### src/rtl/fetch_unit_pkg.sv
// rtl/fetch_unit_pkg.sv - shared fetch-stage types, default widths and the ALU op enum
package fetch_unit_pkg;

   localparam int         DEF_PC_W       = 10;
   localparam int         DEF_INSTR_W    = 9;
   localparam logic [8:0] DEF_HALT_INSTR = 9'h1FF;

   typedef enum logic [1:0] {
      IDLE,
      RUN,
      DONE
   } fetch_state_t;

   typedef enum logic [2:0] {
      ALU_ADD,
      ALU_SUB,
      ALU_AND,
      ALU_OR,
      ALU_XOR,
      ALU_JMP
   } alu_op_t;

endpackage

### src/rtl/fetch_unit_pc_next.sv
// rtl/fetch_unit_pc_next.sv - combinational next fetch address: start, branch, increment or hold
module pc_next
   import fetch_unit_pkg::*;
#(
   parameter int PC_W = DEF_PC_W
) (
   input  logic            start,
   input  logic [PC_W-1:0] start_addr,
   input  logic            branch,
   input  logic [PC_W-1:0] base_pc,
   input  logic [7:0]      offset,
   input  logic            advance,
   input  logic [PC_W-1:0] cur_pc,
   output logic [PC_W-1:0] next_pc
);

   localparam logic [PC_W-1:0] ONE = PC_W'(1);

   logic [PC_W-1:0] offset_ext;

   // Branch targets are relative to the branching instruction; the add wraps mod 2^PC_W.
   assign offset_ext = {{(PC_W-8){offset[7]}}, offset};

   always_comb begin
      next_pc = cur_pc;
      if (start) begin
         next_pc = start_addr;
      end else if (branch) begin
         next_pc = base_pc + offset_ext;
      end else if (advance) begin
         next_pc = cur_pc + ONE;
      end
   end

endmodule

### src/rtl/fetch_unit.sv
// rtl/fetch_unit.sv - instruction fetch / PC stage with branch redirect, halt, stall and run counter
module fetch_unit
   import fetch_unit_pkg::*;
#(
   parameter int                 PC_W       = DEF_PC_W,
   parameter int                 INSTR_W    = DEF_INSTR_W,
   parameter logic [INSTR_W-1:0] HALT_INSTR = DEF_HALT_INSTR
) (
   input  logic               clk,
   input  logic               reset_n,
   input  logic               start,
   input  logic [PC_W-1:0]    start_addr,
   input  logic               stall,
   input  logic               jump_flag,
   input  logic [7:0]         jump_offset,
   output logic [PC_W-1:0]    imem_addr,
   output logic               imem_en,
   input  logic [INSTR_W-1:0] imem_rdata,
   output logic [INSTR_W-1:0] instr,
   output logic [PC_W-1:0]    instr_pc,
   output logic               instr_valid,
   output logic               done,
   output logic [15:0]        cycle_count
);

   fetch_state_t    state_q, state_d;
   logic            fire, halt_hit, branch_hit, advance;
   logic [PC_W-1:0] addr_d, pc_d;
   logic            valid_d;
   logic [15:0]     count_d;

   // A fetch cycle happens only in RUN without stall; branch and halt are sampled only then.
   assign fire       = (state_q == RUN) && !stall;
   assign halt_hit   = fire && instr_valid && (imem_rdata == HALT_INSTR);
   assign branch_hit = fire && instr_valid && jump_flag && !halt_hit;
   assign advance    = fire && !halt_hit;

   assign imem_en = fire;
   assign done    = (state_q == DONE);
   assign instr   = imem_rdata;

   pc_next #(.PC_W(PC_W)) u_pc_next (
      .start      (start),
      .start_addr (start_addr),
      .branch     (branch_hit),
      .base_pc    (instr_pc),
      .offset     (jump_offset),
      .advance    (advance),
      .cur_pc     (imem_addr),
      .next_pc    (addr_d)
   );

   always_comb begin
      state_d = state_q;
      pc_d    = instr_pc;
      valid_d = instr_valid;
      count_d = cycle_count;
      if (start) begin
         state_d = RUN;
         valid_d = 1'b0;
         count_d = 16'd0;
      end else begin
         if ((state_q == RUN) && (cycle_count != 16'hFFFF)) begin
            count_d = cycle_count + 16'd1;
         end
         if (halt_hit) begin
            state_d = DONE;
            valid_d = 1'b0;
         end else if (fire) begin
            pc_d    = imem_addr;
            // The sequential fetch in flight behind a taken branch is squashed.
            valid_d = !branch_hit;
         end
      end
   end

   always_ff @(posedge clk or negedge reset_n) begin
      if (!reset_n) begin
         state_q     <= IDLE;
         imem_addr   <= '0;
         instr_pc    <= '0;
         instr_valid <= 1'b0;
         cycle_count <= 16'd0;
      end else begin
         state_q     <= state_d;
         imem_addr   <= addr_d;
         instr_pc    <= pc_d;
         instr_valid <= valid_d;
         cycle_count <= count_d;
      end
   end

endmodule

### config.mk
export PLATFORM = asap7
export DESIGN_NAME = fetch_unit
export DESIGN_NICKNAME = d
export VERILOG_FILES = /design/src/rtl/fetch_unit_pkg.sv /design/src/rtl/fetch_unit_pc_next.sv /design/src/rtl/fetch_unit.sv
export SDC_FILE = /design/constraint.sdc
export NUM_CORES = 1
export LEC_CHECK = 0
export ABC_CLOCK_PERIOD_IN_PS = 240
export BUFFER_PORTS_ARGS = -buffer_cell BUFx2_ASAP7_75t_R
export CORE_AREA = 1 1 11.3 11.5
export CORNER = BC
export DETAILED_ROUTE_END_ITERATION = 6
export DIE_AREA = 0 0 12.3 12.5
export PLACE_DENSITY_LB_ADDON = 0.2
export SYNTH_ARGS = -nofsm -noshare
export SYNTH_HDL_FRONTEND = slang
export SYNTH_SLANG_ARGS = --single-unit
export TNS_END_PERCENT = 1
### constraint.sdc
# times in ps, capacitances in fF
create_clock -name clk -period 240 [get_ports clk]
set_input_delay 24 -clock clk [delete_from_list [all_inputs] [get_ports clk]]
set_output_delay 24 -clock clk [all_outputs]
set_load 5 [all_outputs]
==> impl_metrics.py, run 1 <==
metrics = {
    "run_status": {
        "status": "finished, violations left",
        "violations": "setup timing",
    },
    "synth": {
        "ys.flop_type": "DFFASRHQNx1",
        "synth.largest_area_cell": "DFFASRHQNx1",
        "postSynthCellCount": 293,
        "ys_types": 37,
        "synth-seq-cells": 39,
        "yosysTopAreaCellShare": 0.3801,
        "syn_area_um2": 38.90,
        "yosysSeqAreaShare": 0.3801,
        "synthTopCellsByArea": "DFFASRHQNx1, XNOR2x2, INVx1",
        "ys_async_sr_fraction": 1.000,
        "yosysWarnings": 1,
        "avgSynthCellArea_um2": 0.1328,
    },
    "die": {
        "start_util": 0.3695,
        "io-pin-count": 80,
        "rows": 38,
        "fp.coreArea_um2": 105.3,
        "die_area_um2": 153.8,
        "die_h_um": 12.50,
        "die_w_um": 12.30,
    },
    "clocking": {
        "cts_resized": 0,
        "clockBufferDepth": 2,
        "path_clk_slew_ps": 31,
        "numClockSinks": 39,
        "cts_buffers": 5,
        "htreeDepth": 2,
        "cts-root-buf": "BUFx2",
        "cts_tree": "built",
        "clock_latency_ps": 41,
    },
    "timing": {
        "setup_violations": 2,
        "tightest_slew_ps": 129.7,
        "skew_ps": 4.168,
        "final-max-slew-violation-count": 0,
        "fmax_mhz": 4123,
        "slew_headroom": 0.5946,
        "hold_viol_final": 0,
        "rsz0062_at_grt": "true",
        "period_needed_ps": 242.5,
        "postLayoutSetupSlackWorst_ps": -2.533,
        "fin_crit_sh": 1.011,
    },
    "worst_setup_path": {
        "crit_chain": "INVx2, AND2x4, FAx1, INVx1, MAJx2, AO221x1, NAND2x1, MAJx2, MAJx2, XNOR2x2, AO32x1",
        "r2r_end": "imem_addr[8]$_DFFE_PN0P_",
        "cp_slowest_cell": "DFFASRHQNx1",
        "crit_path_frequent_cell": "MAJx2",
        "rr_startpoint": "instr_pc[0]$_DFFE_PN0P_",
        "worst_setup_path_start_kind": "flop",
        "cp_data_arrival_time_ps": 272,
        "slowest_delay_ps": 49,
        "reg2reg_slack_ps": -3,
        "endpoint_kind": "flop",
        "crit_type": "flop to flop",
        "r2r_cells": 11,
        "worst_ep_required_time_ps": 270,
        "worstPathMaxFanout": 2,
    },
    "finish": {
        "area_delta_synth_final_pct": 32.46,
        "nFillCells": 591,
        "nets": 472,
        "drive_above_1_share": 0.4795,
        "n_antenna_cell": 0,
    },
    "routing": {
        "drt_iter0_drc": 48,
        "ant_nets": 0,
        "drt_wl_total_um": 897,
        "wire_per_inst_um": 1.738,
        "wl_m4_um": 87,
        "wl_m3_um": 448,
        "drc": 0,
        "vias": 3210,
        "drt-m2-wl_um": 318,
        "drt_first_pass_iters": 3,
        "vias_per_cell": 6.221,
    },
    "global_route": {
        "track_usage": 0.07163,
        "grt_overflow": 0,
        "grt_pass1_wl_um": 1410,
        "grt_max_degree": 40,
        "grt_pass1_vias": 3150,
    },
    "placed_design": {
        "gp_congestion": 0.5073,
        "place_hpwl_um": 709.3,
        "io_buffers": 79,
        "post-place-ws_ps": -3.424,
    },
    "power": {
        "ir_worst_vdd_uv": 4547,
        "total_power_mw": 0.7365,
        "total_leakage_power_nw": 29.54,
        "power.density_nw_per_um2": 14290,
    },
    "flow_run": {
        "drv_cap": 0,
    },
    "hold_path": {
        "hold_class": "input port to async pin",
    },
}
[worst max-delay path, delay by kind of cell, from the launching register on]
family	cells	cell delay, ps
adders and majority gates	4	78
DFF	1	49
AOI/OAI and AO/OA	2	39
and+or+nand+nor	2	26
xor gates and xnor gates	1	20
buffers and inverters	2	19
[worst max-delay path by stage]
| stage | depth (start not counted) | start | slack, ps | endpoint |
|---|---|---|---|---|
| floorplan | 11 | instr_pc[0]$_DFFE_PN0P_ | -12 | imem_addr[8]$_DFFE_PN0P_ |
| global placement | 11 | instr_pc[0]$_DFFE_PN0P_ | 0.2 | imem_addr[8]$_DFFE_PN0P_ |
| detailed placement | 11 | instr_pc[0]$_DFFE_PN0P_ | -3 | imem_addr[8]$_DFFE_PN0P_ |
| CTS | 11 | instr_pc[0]$_DFFE_PN0P_ | -3 | imem_addr[8]$_DFFE_PN0P_ |
| global route | 11 | instr_pc[0]$_DFFE_PN0P_ | -9 | imem_addr[8]$_DFFE_PN0P_ |
| finish | 11 | instr_pc[0]$_DFFE_PN0P_ | -3 | imem_addr[8]$_DFFE_PN0P_ |
[metal layers]
layer,vias to the layer above,share of wire,global-route usage
M1,1233,-,-
M2,1750,0.35,0.1463
M3,179,0.50,0.1549
M4,48,0.097,0.02513
M5,0,0.047,0.02146
M6,0,0,0
M7,-,0,0
[power breakdown]
group	internal (mW)	leakage [nW]	switching, mW
Combinational	0.180	24.6	0.170
Sequential	0.209	4.37	0.0220
Clock	0.0624	0.576	0.0934
[logic make-up (layout without fill, tap and decap cells)]
logic type	count (synthesis)	in the layout	share of synthesized area
xor gates and xnor gates	22	22	0.09070
adders and majority gates	6	6	0.02211
AOI/OAI and AO/OA	63	63	0.1859
and+or+nand+nor	97	97	0.2328
other	1	39	0.001124
DFF	39	39	0.3801
buffers and inverters	65	174	0.08733
[state kept, by name (all words and copies together) (netlist names)]
signal	count
cycle_count	16
imem_addr	10
instr_pc	10
state_q	2
instr_valid	1
[metrics by stage]
stage / setup TNS (ps) / cells / util / hold slack [ps] / cell area [um2]
finish: -3.689 / 516 / 0.4895 / 3.551 / 51.53
global route: -15.26 / 516 / 0.4895 / 2.801 / 51.53
CTS: -3.836 / 516 / 0.4895 / 3.821 / 51.53
detailed placement: -4.680 / 502 / 0.4777 / 39.42 / 50.29
global placement: 0 / 502 / 0.4777 / 38.95 / 50.29
floorplan: -30.07 / 331 / - / 7.097 / 40.63
[area by class of cell]
type | count | area (um2) | share of cell area
Clock buffer | 6 | 0.5978 | 0.01160
Clock inverter | 2 | 0.1750 | 0.003396
Inverter | 46 | 2.027 | 0.03933
Multi-Input combinational cell | 188 | 20.73 | 0.4024
Sequential cell | 39 | 14.78 | 0.2869
Tap cell | 76 | 2.216 | 0.04301
Tie cell | 39 | 1.706 | 0.03311
Timing Repair Buffer | 120 | 9.287 | 0.1802
[what timing repair did]
| item | CTS | global route |
|---|---|---|
| hold buffers | 4 | 0 |
| pin swaps | 3 | 4 |
| cloned | 0 | 0 |
| endpoints found under the hold margin | 4 | 0 |
| setup endpoints to repair | 2 | 3 |
| setup buffers | 2 | 0 |
[cells in the mapped netlist (2+ instances only)]
| cell | number |
|---|---|
| INVx1 | 46 |
| DFFASRHQNx1 | 39 |
| OR3x1 | 21 |
| BUFx2 | 19 |
| XNOR2x2 | 18 |
| AO21x1 | 15 |
| NAND2x1 | 15 |
| AND3x1 | 13 |
| OA21x2 | 13 |
| OR2x2 | 10 |
| AND2x2 | 9 |
| OA211x2 | 9 |
| NOR2x1 | 7 |
| AND4x1 | 5 |
| MAJx2 | 5 |
| OAI21x1 | 5 |
| AO221x1 | 4 |
| AO22x1 | 4 |
| AO32x1 | 4 |
| AOI21x1 | 4 |
| OR3x2 | 4 |
| XOR2x2 | 4 |
| OR4x2 | 3 |
| OR2x4 | 2 |
| OR4x1 | 2 |
| OR5x1 | 2 |
[cell usage in the layout, fill, tap and decap left out, types with 7 or more instances in the layout]
cell type,instances
AND2x2,8
AND3x1,13
AO21x1,15
BUFx2,88
BUFx3,37
DFFASRHQNx1,39
INVx1,45
NAND2x1,15
NOR2x1,7
OA211x2,9
OA21x2,13
OR2x2,10
OR3x1,21
TIEHIx1,39
XNOR2x2,18
Note: power is estimated with default switching activity, not from simulation.
==> inputs of run 2 (changes only) <==
- ABC_CLOCK_PERIOD_IN_PS: 240 -> 250
- SKIP_LAST_GASP: default -> 1
- clock period: 240 -> 250 ps (I/O delays scaled with it)
==> run 2 against run 1 <==
Effect of this change: the flow now finishes without violations; first-iteration DRC count shrank 23%; final cell count down 2.1%; total power is 5.6% lower.
==> impl_metrics.py, run 2 (synthesis gave the netlist of run 1 again) <==
metrics = {
    "run_status": {
        "status": "finished clean",
    },
    "clocking": {
        "cts_tree": "built",
        "clock_latency_ps": 41,
        "numClockSinks": 39,
        "htreeDepth": 2,
        "clockBufferDepth": 2,
        "cts_buffers": 5,
        "cts_resized": 0,
        "path_clk_slew_ps": 30,
        "cts-root-buf": "BUFx2",
    },
    "finish": {
        "nFillCells": 598,
        "largest_reg_flops": 16,
        "layout_common_cells": "BUFx2, INVx1, DFFASRHQNx1, TIEHIx1, BUFx3",
        "nets": 461,
        "largest_registers": "cycle_count (16), imem_addr (10), instr_pc (10)",
        "finalNonFillerCells": 505,
        "largest_register": "cycle_count",
        "n_antenna_cell": 0,
        "fin_util": 0.4803,
        "drive_above_1_share": 0.4662,
        "area_delta_synth_final_pct": 29.99,
        "final_common_cell": "BUFx2",
    },
    "power": {
        "power.density_nw_per_um2": 13750,
        "ir_worst_vdd_uv": 3107,
        "total_leakage_power_nw": 28.47,
    },
    "timing": {
        "fmax_mhz": 4087,
        "hold_viol_final": 0,
        "slew_headroom": 0.5504,
        "final.setup.tns_ps": 0,
        "postLayoutSetupSlackWorst_ps": 5.322,
        "period_needed_ps": 244.7,
        "final-max-slew-violation-count": 0,
        "rsz0062_at_grt": "true",
        "hold_slack_ps": 0.8272,
        "tightest_slew_ps": 143.9,
        "fin_crit_sh": 0.9787,
        "skew_ps": 3.846,
        "setup_violations": 0,
    },
    "worst_setup_path": {
        "cp_data_arrival_time_ps": 275,
        "endpoint_kind": "flop",
        "worstPathMaxFanout": 2,
        "worst_setup_path_start_kind": "flop",
        "crit_type": "flop to flop",
        "worst_ep_required_time_ps": 280,
    },
    "die": {
        "start_util": 0.3695,
        "die_w_um": 12.30,
        "die_h_um": 12.50,
        "io-pin-count": 80,
        "rows": 38,
        "die_area_um2": 153.8,
        "fp.coreArea_um2": 105.3,
    },
    "routing": {
        "drc": 0,
        "drt_first_pass_iters": 3,
        "drt_wl_total_um": 889,
        "wire_per_inst_um": 1.760,
        "vias": 3090,
        "vias_per_cell": 6.119,
        "ant_nets": 0,
        "drt_iter0_drc": 37,
    },
    "global_route": {
        "track_usage": 0.07076,
        "grt_overflow": 0,
        "grt_max_degree": 40,
        "grt_pass1_wl_um": 1399,
        "grt_pass1_vias": 3042,
    },
    "placed_design": {
        "gp_congestion": 0.5137,
        "place_hpwl_um": 702.8,
        "dp_cells": 491,
        "io_buffers": 79,
        "post-place-ws_ps": 3.294,
    },
    "hold_path": {
        "hold_class": "input port to async pin",
    },
    "flow_run": {
        "drv_cap": 0,
    },
}
[run 2: routing by layer]
layer	vias up	GRT usage	wire, um
M7	-	0	0
M6	0	0	0
M5	0	0.02091	45
M4	48	0.02487	76
M3	163	0.1551	452
M2	1668	0.1420	315
M1	1211	-	-
[run 2: through the flow]
stage	power (mW)	instance area, um2
3_5_place_dp	0.5481	49.32
6_report	0.6950	50.56
3_3_place_gp	0.5462	49.32
2_1_floorplan	0.4787	40.63
4_1_cts	0.6974	50.39
5_1_grt	0.7207	50.56
[run 2: path summary, 6_finish.rpt]
check | cells past startpoint | to | from | slack [ps]
min | 1 | cycle_count[3]$_DFFE_PN0P_ | reset_n | 0.8
max in group asynchronous | 1 | instr_pc[2]$_DFFE_PN0P_ | reset_n | 216
min in group clk | 3 | imem_addr[5]$_DFFE_PN0P_ | start_addr[5] | 6
max | 11 | imem_addr[8]$_DFFE_PN0P_ | instr_pc[0]$_DFFE_PN0P_ | 5
max reg2reg | 11 | imem_addr[8]$_DFFE_PN0P_ | instr_pc[0]$_DFFE_PN0P_ | 5
min reg2reg | 1 | state_q[1]$_DFFE_PN0P_ | state_q[1]$_DFFE_PN0P_ | 41
[run 2: power breakdown]
group	internal, mW	total, mW	switching (mW)
Combinational	0.164	0.324	0.160
Sequential	0.200	0.222	0.0220
Clock	0.0603	0.149	0.0888
[run 2: timing repair]
action                                 4_1_cts  5_1_grt
hold buffers                                 4        0
endpoints found under the hold margin        4        0
setup endpoints to repair                    0        2
setup buffers                                0        2
[run 2: layout make-up]
| class | count | area (um2) | area share |
|---|---|---|---|
| sequential | 39 | 14.78 | 0.2924 |
| multi-input combinational | 188 | 20.73 | 0.4100 |
| clock buffer | 6 | 0.5978 | 0.01182 |
| clock inverter | 2 | 0.1750 | 0.003460 |
| tap | 76 | 2.216 | 0.04383 |
| inverter | 46 | 2.027 | 0.04008 |
| timing repair buffer | 109 | 8.325 | 0.1646 |
| tie | 39 | 1.706 | 0.03374 |
[run 2: worst max-delay path: stages (launching register included)]
cell,delay (ps)
DFFASRHQNx1,50
INVx2,8
AND2x4,14
FAx1,18
INVx1,11
MAJx2,23
AO221x1,22
NAND2x1,12
MAJx2,20
MAJx2,18
XNOR2x2,20
AO32x1,17
